[config.mk]
export PLATFORM = ihp-sg13g2
export DESIGN_NAME = move_controller
export DESIGN_NICKNAME = d
export VERILOG_FILES = /design/src/rtl/move_controller.sv
export SDC_FILE = /design/constraint.sdc
export NUM_CORES = 1
export LEC_CHECK = 0
export BUFFER_PORTS_ARGS = -buffer_cell sg13g2_buf_2
export CAP_MARGIN = 15
export CORE_UTILIZATION = 58
export DETAILED_ROUTE_END_ITERATION = 10
export PLACE_DENSITY = 0.88
export SYNTH_ARGS = -nofsm -noshare
export SYNTH_HDL_FRONTEND = slang
export SYNTH_SLANG_ARGS = --single-unit
[constraint.sdc]
create_clock -name clock -period 2.6 [get_ports clock]
set_input_delay 0.13 -clock clock [delete_from_list [all_inputs] [get_ports clock]]
set_output_delay 0.13 -clock clock [all_outputs]
set_load 0.1 [all_outputs]
[src/rtl/move_controller.sv]
// Tic-tac-toe move sequencer: validates player/computer requests, drives the
// board decoders, tracks turn, move count and a per-turn computer timeout.
module move_controller #(
  parameter int unsigned PC_TIMEOUT = 15
) (
  input  logic       clock,
  input  logic       reset_n,
  input  logic       play,
  input  logic [3:0] player_pos,
  input  logic       pc,
  input  logic [3:0] computer_pos,
  input  logic [8:0] occupied,
  input  logic       game_over,
  input  logic       new_game,
  output logic [3:0] pos_out,
  output logic       player_en,
  output logic       computer_en,
  output logic       turn,
  output logic       illegal_move,
  output logic       pc_timeout,
  output logic [3:0] move_count
);

  localparam int unsigned POS_W   = 4;
  localparam int unsigned TIMER_W = 8;
  localparam logic [POS_W-1:0]   MAX_MOVES  = POS_W'(9);
  localparam logic [TIMER_W-1:0] TIMER_LAST = TIMER_W'(PC_TIMEOUT - 1);

  typedef enum logic [2:0] {
    IDLE,
    PLAYER_WRITE,
    WAIT_PC,
    PC_WRITE,
    GAME_OVER
  } state_e;

  state_e             state_q, state_d;
  logic [POS_W-1:0]   pos_q, pos_d;
  logic [POS_W-1:0]   count_q, count_d;
  logic [TIMER_W-1:0] timer_q, timer_d;
  logic               player_en_q, player_en_d;
  logic               computer_en_q, computer_en_d;
  logic               turn_q, turn_d;
  logic               illegal_q, illegal_d;
  logic               timeout_q, timeout_d;
  logic               play_legal, pc_legal;

  // Out-of-range cells index into zero padding so only pos <= 8 can be free.
  function automatic logic cell_free(input logic [3:0] pos, input logic [8:0] occ);
    logic [15:0] occ_ext;
    occ_ext = {7'd0, occ};
    return (pos <= 4'd8) && !occ_ext[pos];
  endfunction

  assign play_legal = play && cell_free(player_pos, occupied);
  assign pc_legal   = pc && cell_free(computer_pos, occupied);

  // Next-state and registered-output computation.
  always_comb begin
    state_d       = state_q;
    pos_d         = pos_q;
    count_d       = count_q;
    timer_d       = '0;
    illegal_d     = 1'b0;
    timeout_d     = 1'b0;
    player_en_d   = 1'b0;
    computer_en_d = 1'b0;
    turn_d        = 1'b0;

    case (state_q)
      IDLE: begin
        if (game_over) begin
          state_d = GAME_OVER;
        end else if (play_legal) begin
          pos_d   = player_pos;
          state_d = PLAYER_WRITE;
        end else if (play) begin
          illegal_d = 1'b1;
        end
      end
      PLAYER_WRITE: begin
        state_d = (game_over || count_q == MAX_MOVES) ? GAME_OVER : WAIT_PC;
      end
      WAIT_PC: begin
        if (game_over) begin
          state_d = GAME_OVER;
        end else if (pc_legal) begin
          pos_d   = computer_pos;
          state_d = PC_WRITE;
        end else begin
          illegal_d = pc;
          if (timer_q == TIMER_LAST) begin
            timeout_d = 1'b1;
            state_d   = IDLE;
          end else begin
            timer_d = timer_q + TIMER_W'(1);
          end
        end
      end
      PC_WRITE: begin
        state_d = (game_over || count_q == MAX_MOVES) ? GAME_OVER : IDLE;
      end
      GAME_OVER: begin
        state_d = GAME_OVER;
      end
      default: begin
        state_d = IDLE;
      end
    endcase

    // Count a move as the write cycle is entered so it is visible with the enable.
    if ((state_d == PLAYER_WRITE || state_d == PC_WRITE) && count_q < MAX_MOVES) begin
      count_d = count_q + POS_W'(1);
    end

    if (new_game) begin
      state_d   = IDLE;
      pos_d     = '0;
      count_d   = '0;
      timer_d   = '0;
      illegal_d = 1'b0;
      timeout_d = 1'b0;
    end

    player_en_d   = (state_d == PLAYER_WRITE);
    computer_en_d = (state_d == PC_WRITE);
    turn_d        = (state_d == WAIT_PC) || (state_d == PC_WRITE);
  end

  // State and output registers.
  always_ff @(posedge clock or negedge reset_n) begin
    if (!reset_n) begin
      state_q       <= IDLE;
      pos_q         <= '0;
      count_q       <= '0;
      timer_q       <= '0;
      player_en_q   <= 1'b0;
      computer_en_q <= 1'b0;
      turn_q        <= 1'b0;
      illegal_q     <= 1'b0;
      timeout_q     <= 1'b0;
    end else begin
      state_q       <= state_d;
      pos_q         <= pos_d;
      count_q       <= count_d;
      timer_q       <= timer_d;
      player_en_q   <= player_en_d;
      computer_en_q <= computer_en_d;
      turn_q        <= turn_d;
      illegal_q     <= illegal_d;
      timeout_q     <= timeout_d;
    end
  end

  assign pos_out      = pos_q;
  assign player_en    = player_en_q;
  assign computer_en  = computer_en_q;
  assign turn         = turn_q;
  assign illegal_move = illegal_q;
  assign pc_timeout   = timeout_q;
  assign move_count   = count_q;

endmodule

**After elaboration in Yosys (flattened, before gate mapping)**

Index checks and enable logic that the tools add are counted.
W data, S select, Z words.

- Multiplexer cells: 38
- Add/subtract/negate cells: 2
- Eq/ne operators: 15
- Reductions and logical operators: 14
- Magnitude comparators: 5

Operators with widths:

| cell | number |
|---|---|
| $mux W8 | 5 |
| $mux W4 | 7 |
| $mux W3 | 8 |
| $eq A3 B2 Y1 const B | 5 |
| $pmux W3 S5 | 1 |
| $mux W1 | 13 |
| $ne A3 B3 Y1 const B | 4 |
| $lt A4 B5 Y1 const B | 2 |
| $eq A3 B1 Y1 const B | 3 |
| $add A8 B1 Y8 const B | 1 |
| $bmux W1 S4 | 2 |
| $eq A8 B4 Y1 const B | 1 |
| $le A4 B4 Y1 const B | 2 |
| $pmux W4 S2 | 1 |
| $logic_and A1 B1 Y1 | 5 |
| $reduce_and A5 Y1 | 1 |
| $add A4 B1 Y4 const B | 1 |
| $eq A4 B4 Y1 const B | 1 |
| $lt A4 B4 Y1 const B | 1 |
| $eq A3 B3 Y1 const B | 1 |
| $logic_not A3 Y1 | 1 |
| $logic_or A1 B1 Y1 | 3 |
| $reduce_bool A3 Y1 | 1 |
| $logic_not A1 Y1 | 2 |
| other kinds (2) | 2 |

- Input bits: 23
- Flip-flop bits (word level): 24
- Logic and storage cells: 83
- Output and inout port bits: 13

**Longest topological paths before layout**

Gate-level depths: netlist of run 1.

- Depth in word-level cells: 13
- Depth in mapped cells: 7

**Worst setup path before layout of run 1**

OpenSTA, ideal clock, no wires.

- Path type: register to register
- Start: register turn (netlist name)
- End: register count_q[1] (netlist: move_count[1])
- Arrival time: 1.371 ns
- Buffers on the path: 0
- Library setup time: 0.122 ns
- Data required time: 2.478 ns
- Stages on the path, launching flop included: 7
- Setup slack: 1.107 ns
- Cells stage by stage: dfrbpq_1 nand2b_2 or4_1 a221oi_1 nor4_2 nor3_2 mux2_1

RTL lines:

| element | line | text |
|---|---|---|
| end signal: assignment | 145 | `count_q <= count_d;` |
| end: declaration | 39 | `logic [POS_W-1:0] count_q, count_d;` |

==> metrics.txt, run 1 <==
max cap viols 0; synth top area cells dfrbpq_1 (44%), nor2_1 (7.9%), mux2_1 (4.2%); share of post-route cells with drive strength above 1 ~26%; reg2reg path depth 7; Design Area, Final a little under 3000 µm²; via count 1371; WP data required between 2000 and 3000 ps; IO Port Bufs 35; Gate Count Post-Synth ~170; CTS Buffer Depth 2; Syn. warnings 1; DIE HEIGHT 102 µm; Post-CTS Hold Fix Bufs 0; Cell Area, Placed between 2000 and 3000 µm²; post-placement worst setup slack between 1000 and 1500 ps; top cell type's share of synthesized area 43.9%; Wirelength per Cell about 26 µm; CTS clk-pin slew, worst paths 70 ps; status finished, final reports clean; critical path, cell by cell buf_1 -> nand2b_2 -> or4_1 -> a221oi_1 -> nor4_2 -> or4_1 -> a21oi_1; row count 17; Min Clock Period, post-route 1400 ps; post-route antenna net violation count 0; setup tns final 0 ps; Bufs and invs on worst path 1; # setup viols final 0; Finished Layout Cells 210; Hold Path Class in2reg; WS Path Type reg2reg; number of cells on the critical path 7; routed wire length roughly 5400 µm; Iter 0 DRT Violations 92; I/O pin count 36; synthesized area 2570 µm²; post-CTS resize count 0; DIE WIDTH ~100 µm; Max Fclk roughly 720 MHz; leak pwr 94.1 nW; crit path max fanout 7; Setup crit end kind flop; DR vias/cell 6.53; Clk network pwr share 16.5%; final core utilization 69.4%; Sw Share a little under a fifth; max-slew violation count 0; commonest non-fill, non-tap cell in the layout buf_2; area leader, netlist dfrbpq_1; filler cell count in the final layout ~220; total power 0.671 mW; commonest non-fill, non-tap cells in the layout buf_2 (40), nor2_1 (28), dfrbpq_1 (23), nand2_1 (14); Reg power frac 72.2%; total grt overflow 0; hold-critical path depth 2; Slowest Stage Delay on Critical Path 220 ps; Least-Margin Pin Slew approximately 330 ps; clock root cell buf_2; RSZ-0062 raised after global routing false; Worst Skew 8.80 ps; vias in the first global route around 1400; Post-CTS Setup Bufs 0; Internal ~0.55 mW; drt first pass iters 4; Final #Nets ~230; antenna cells 0; fin crit share 53.7%; max-fanout violation count 0; CTS tree built; area growth from synthesis to final layout 15.1%; synth unique cells 29; initial antenna violation count 0; GPL Wtd Cong slightly below 0.5; H-tree Lvls 2; Crit path max-delay family simple AND/OR/NAND/NOR gates; Clock Sinks 23; Top cell by count, worst path or4_1; FF+latch count, synth 23; Sw Pwr 0.122 mW; GRT Total Usage roughly 7.4%; Logic pwr share roughly 11%; Initial Util 60.3%; CTS Buf Count 5; die area 10300 µm²; final hold vios 0; Final HPWL DP 4430 µm; largest net degree at the start of global routing 9; area of the core roughly 4300 µm²; Residual DRC 0; worst skew pair latency about 200 ps; Crit-path slowest cell or4_1; Avg Cell Area, Syn about 15 µm²; Worst Path Arrival about 1500 ps; PnR worst setup slack around 1200 ps; Syn Nets 189; sequential element share of the synthesized area 43.9%; tapcell count 0; pwr/cell area 227 nW/µm²; dpl cells around 200; global-route wire length before repair about 8600 µm; CP Launch Type flop; Worst VDD drop between 0.0015 and 0.002 V; relative slew slack between 80% and 90%; Min Hold Slack a little over 90 ps
per-layer routing:
metal	vias to the layer above	global-route usage, %	routed length, µm
Metal2	620	20.9	2990
Metal4	0	0.423	266
Metal3	63	9.84	2110
Metal5	-	0	0
Metal1	688	-	-
Yosys cell counts, drive strengths merged:
cell type	instances
a221oi	5
inv	9
dfrbpq	23
or2	4
nand2	14
and3	2
a21oi	10
xor2	3
nand3	5
or4	8
nand4	3
nand2b	6
nor3	10
buf	2
nor2	28
o21ai	10
mux2	8
and2	3
xnor2	3
a22oi	1
nor4	2
nor2b	7
kinds of logic after synthesis:
group	count (synthesis)	synth area share, %
AND/OR/NAND/NOR	92	33.4
XOR/XNOR	6	3.39
flip-flops	23	43.9
multiplexers	8	5.80
buffers and inverters	11	2.54
AO/OA/AOI/OAI	26	11.0
registers in the layout, indices dropped and copies added (netlist names):
name and count:
pos_out 4, state_q 2, pc_timeout 1, player_en 1
computer_en 1, turn 1, timer_q 8, move_count 4
illegal_move 1
path summary, 6_finish.rpt:
check / from / end / slack, ps
min in group asynchronous: reset_n / timer_q[1]$_DFF_PN0_ / 120
hold reg to reg: pos_out[3]$_DFFE_PN0P_ / pos_out[3]$_DFFE_PN0P_ / 330
max in group asynchronous: reset_n / timer_q[4]$_DFF_PN0_ / 2210
hold / removal: new_game / move_count[3]$_DFFE_PN0P_ / 90
setup reg to reg: turn$_DFF_PN0_ / move_count[2]$_DFFE_PN0P_ / 1200
setup / recovery: turn$_DFF_PN0_ / move_count[2]$_DFFE_PN0P_ / 1200
area by class of cell:
type	instances	area (µm²)	share of cell area, %
Timing Repair Buffer	40	354	12.0
Sequential cell	23	1130	38.1
Multi-Input combinational cell	132	1380	46.5
Inverter	9	49.0	1.66
Clock inverter	1	5.44	0.184
Clock buffer	5	45.4	1.53
power by group through the flow:
stage | Combinational [mW] | Clock, mW | Sequential, mW
floorplan | 0.0287 | 0 | 0.507
global placement | 0.0720 | 0 | 0.493
detailed placement | 0.0748 | 0 | 0.494
CTS | 0.0754 | 0.112 | 0.485
global route | 0.0814 | 0.125 | 0.484
finish | 0.0761 | 0.111 | 0.485
worst register-to-register path, stage delays in order, from the launching register on:
cell and delay [ps]:
dfrbpq_1 210, buf_1 160, nand2b_2 110, or4_1 200, a221oi_1 150, nor4_2 150
or4_1 220, a21oi_1 80
Note: power is estimated with default switching activity, not from simulation.
==> run 2, diff against run 1 <==
- CORE_UTILIZATION: 58 -> 54
- PLACE_DENSITY: 0.88 -> 0.83
- clock period: 2.6 -> 1.3 ns (I/O delays scaled with it)
==> metrics.txt, run 2 (synthesized netlist as in run 1, its figures left out) <==
commonest non-fill, non-tap cell in the layout buf_2; CTS clk-pin slew, worst paths roughly 70 ps; Initial Util approximately 58%; Final #Nets 241; Max Fclk between 800 and 900 MHz; DR vias/cell around 6.4; global-route wire length before repair around 8500 µm; leak pwr ~100 nW; IO Port Bufs 35; post-route antenna net violation count 0; area growth from synthesis to final layout 17.7%; initial antenna violation count 0; worst r2r src state_q[0]$_DFF_PN0_; Largest register FFs 8; tapcell count 0; max-slew violation count 0; share of post-route cells with drive strength above 1 a little over a quarter; H-tree Lvls 2; Cell Area, Placed around 2900 µm²; fin crit share between 90 and 100%; I/O pin count 36; CTS tree built; routed wire length around 5300 µm; total power 1.35 mW; dpl cells ~210; WP data required 1390 ps; status finished, final reports clean; DIE HEIGHT approximately 100 µm; Design Area, Final roughly 3000 µm²; HP Start pc; relative slew slack between 90% and 100%; Clock Sinks 23; Slowest Stage Delay on Critical Path approximately 220 ps; antenna cells 0; area of the core 4410 µm²; Hold Path Class in2reg; max-fanout violation count 0; GPL Wtd Cong 0.488; Setup crit end kind flop; CTS Buffer Depth 2; Bufs and invs on worst path 1; clock root cell buf_2; die area approximately 11000 µm²; WS Path Type reg2reg; Worst Path Arrival approximately 1300 ps; Crit-path slowest cell dfrbpq_1; commonest non-fill, non-tap cells in the layout buf_2 (42), nor2_1 (28), dfrbpq_1 (22), nand2_1 (14); drt first pass iters 4; via count about 1400; total grt overflow 0; filler cell count in the final layout between 200 and 250; CP Launch Type flop; critical path, cell by cell nand2b_2 -> or4_1 -> a221oi_1 -> nor4_2 -> buf_2 -> o21ai_1 -> a21oi_1; final hold vios 0; CTS Buf Count 5; Iter 0 DRT Violations about 120; Most flops, register timer_q; Wirelength per Cell approximately 25 µm; setup tns final 0 ps; Crit path max-delay family simple AND/OR/NAND/NOR gates; max cap viols 0; Worst Skew 8.56 ps; Finished Layout Cells 217; # setup viols final 0; worst skew pair latency 200 ps; GRT Total Usage 7.09%; final core utilization 68.5%; Worst setup startpoint state_q[0]$_DFF_PN0_; vias in the first global route between 1000 and 1500; Worst VDD drop between 0.003 and 0.004 V; Final HPWL DP around 4300 µm; row count 17; pwr/cell area approximately 450 nW/µm²; Residual DRC 0; largest net degree at the start of global routing 9; Least-Margin Pin Slew 243 ps; crit path max fanout 5; DIE WIDTH around 100 µm; Min Clock Period, post-route roughly 1200 ps
-- run 2: cell types whose count changed in the layout (fill, tap and decap cells not counted), sizes merged --
cell,delta
dlygate4sd3,+1
buf,+6
-- run 2: routing by layer --
metal / vias to the layer above / wire length (µm) / track usage (%)
Metal4: 0 / 128 / 0.271
Metal5: - / 0 / 0
Metal2: 657 / 2980 / 18.6
Metal3: 31 / 2220 / 10.6
Metal1: 703 / - / -
-- run 2: path summary, 6_finish.rpt --
path | endpoint | slack [ps] | depth (start not counted)
min | illegal_move$_DFF_PN0_ | 70 | 3
max in group asynchronous | move_count[1]$_DFFE_PN0P_ | 990 | 2
min in group asynchronous | state_q[2]$_DFF_PN0_ | 260 | 2
max | move_count[2]$_DFFE_PN0P_ | 60 | 7
max reg2reg | move_count[2]$_DFFE_PN0P_ | 60 | 7
min reg2reg | player_en$_DFF_PN0_ | 310 | 1
-- run 2: where the power goes --
group	total (mW)	internal, mW	switching, mW
Sequential	0.970	0.963	0.00686
Combinational	0.155	0.0591	0.0956
Clock	0.223	0.0792	0.144
Total	1.35	1.10	0.247
-- run 2: timing repair --
action,in CTS,in global routing
hold buffers,0,1
setup buffers,0,2
endpoints found under the hold margin,0,1
resized for setup,0,1
setup endpoints to repair,0,5
-- run 2: worst reg2reg max path, stage by stage, from the launching register on --
cell      delay [ps]
dfrbpq_1         220
nand2b_2         150
or4_1            190
a221oi_1         160
nor4_2           100
buf_2            120
o21ai_1          110
a21oi_1           80
-- run 2: layout make-up --
| type | count | area (µm²) | share of cell area [%] |
|---|---|---|---|
| Clock buffer | 5 | 45.4 | 1.50 |
| Inverter | 9 | 49.0 | 1.62 |
| Timing Repair Buffer | 47 | 417 | 13.8 |
| Multi-Input combinational cell | 132 | 1380 | 45.5 |
| Clock inverter | 1 | 5.44 | 0.180 |
| Sequential cell | 23 | 1130 | 37.4 |
-- run 2: metrics by stage --
stage	setup WS [ps]	hold WS, ps
floorplan	6.12	162
global placement	91.2	225
detailed placement	39.8	225
CTS	26.7	4.22
global route	-39.9	56.1
finish	55.9	66.0
==> run 3, diff against run 2 <==
- CORE_ASPECT_RATIO: unset -> 0.8
- CORE_UTILIZATION: 54 -> 30
- PLACE_DENSITY: 0.83 -> 0.51
==> metrics.txt, run 3 (synthesized netlist as in run 1, its figures left out) <==
relative slew slack between 90% and 100%; max-fanout violation count 0; Worst Setup EP move_count[1]$_DFFE_PN0P_; worst r2r src state_q[0]$_DFF_PN0_; commonest non-fill, non-tap cells in the layout buf_2 (36), nor2_1 (28), dfrbpq_1 (21), nand2_1 (14), buf_1 (12); row count 21; Hold Path Class in2reg; GPL Wtd Cong a little under 0.5; reg2reg path depth 6; max-slew violation count 0; Final HPWL DP between 4000 and 5000 µm; setup tns final 0 ps; routed wire length 5080 µm; Cell Area, Placed around 2900 µm²; Iter 0 DRT Violations 60; vias in the first global route roughly 1400; PnR worst setup slack ~110 ps; WP data required approximately 1400 ps; DR vias/cell around 6.0; H-tree Lvls 2; pwr/cell area about 470 nW/µm²; initial antenna violation count 0; global-route wire length before repair between 8000 and 9000 µm; crit path max fanout 4; Max Fclk 841 MHz; Finished Layout Cells 218; Setup crit end kind flop; via count 1307; leak pwr 332 nW; tapcell count 0; die area 16300 µm²; total power roughly 1.4 mW; Clock Sinks 23; Min Clock Period, post-route approximately 1200 ps; I/O pin count 36; total grt overflow 0; DIE WIDTH 138 µm; Wirelength per Cell around 23 µm; worst skew pair latency ~190 ps; area of the core roughly 8200 µm²; Worst VDD drop 0.00391 V; Most flops, register timer_q; FF-to-FF setup slack between 100 and 150 ps; CTS Buffer Depth 2; worst reg2reg endpoint move_count[1]$_DFFE_PN0P_; DIE HEIGHT between 100 and 150 µm; IO Port Bufs 35; antenna cells 0; CP Launch Type flop; clock root cell buf_4; Worst Path Arrival 1270 ps; WS Path Type reg2reg; status finished, final reports clean; fin crit share between 90 and 100%; drt first pass iters 4; Worst setup startpoint state_q[0]$_DFF_PN0_; Least-Margin Pin Slew ~240 ps; final core utilization about 37%; RSZ-0062 raised after global routing false; max cap viols 0; Worst Skew 6.17 ps; CTS clk-pin slew, worst paths 40 ps; final hold vios 0; Design Area, Final approximately 3000 µm²; Largest register FFs 8; post-placement worst setup slack approximately 130 ps; share of post-route cells with drive strength above 1 about a quarter; commonest non-fill, non-tap cell in the layout buf_2; dpl cells ~210; largest net degree at the start of global routing 9; GRT Total Usage about 4.7%; # setup viols final 0; CTS tree built; Final #Nets 240; Residual DRC 0; Min Hold Slack between 40 and 50 ps; Initial Util approximately a third; CTS Buf Count 5; area growth from synthesis to final layout 18.7%; post-route antenna net violation count 0
[run 3: cell types whose count changed in the layout (fill, tap and decap cells not counted)]
| cell | delta |
|---|---|
| dfrbpq_2 | +1 |
| buf_4 | +5 |
| buf_2 | -6 |
| buf_1 | +3 |
| dfrbpq_1 | -1 |
| dlygate4sd3_1 | -1 |
[run 3: worst min path at each step]
stage,depth (start not counted),start,to
finish,2,new_game,pos_out[1]$_DFFE_PN0P_
global route,2,new_game,pos_out[1]$_DFFE_PN0P_
CTS,2,new_game,pos_out[1]$_DFFE_PN0P_
detailed placement,2,new_game,pos_out[1]$_DFFE_PN0P_
global placement,2,new_game,pos_out[1]$_DFFE_PN0P_
floorplan,0,reset_n,computer_en$_DFF_PN0_
[run 3: worst max-delay path, stage by stage, from the launching register on]
cell and delay [ps]:
dfrbpq_1 200, nand2b_2 140, or4_1 190, a221oi_1 140, nor4_2 120, nor3_2 110
mux2_1 180
[run 3: where the power goes]
| group | total [mW] | internal (mW) | switching (mW) |
|---|---|---|---|
| Sequential | 0.976 | 0.970 | 0.00641 |
| Clock | 0.312 | 0.161 | 0.151 |
| Combinational | 0.152 | 0.0574 | 0.0942 |
[run 3: final cells by class]
| type | instances | area, µm² |
|---|---|---|
| fill | 521 | 5110 |
| inverter | 9 | 49.0 |
| clock inverter | 1 | 5.44 |
| clock buffer | 7 | 87.1 |
| sequential | 23 | 1130 |
| timing repair buffer | 46 | 399 |
| multi-input combinational | 132 | 1380 |
[run 3: per-layer routing]
layer,routed length (µm),track usage (%),part of all wire (%),vias up
Metal1,-,-,-,704
Metal2,2460,10.2,48,595
Metal3,2570,8.59,51,8
Metal4,48,0,0.95,0
Metal5,0,0,0,-
[run 3: what timing repair did]
action                                  CTS  global route
endpoints found under the setup margin    0             4
resized for setup                         0             2
hold buffers                              0             0
setup buffers                             0             1
hold endpoints to repair                  0             0
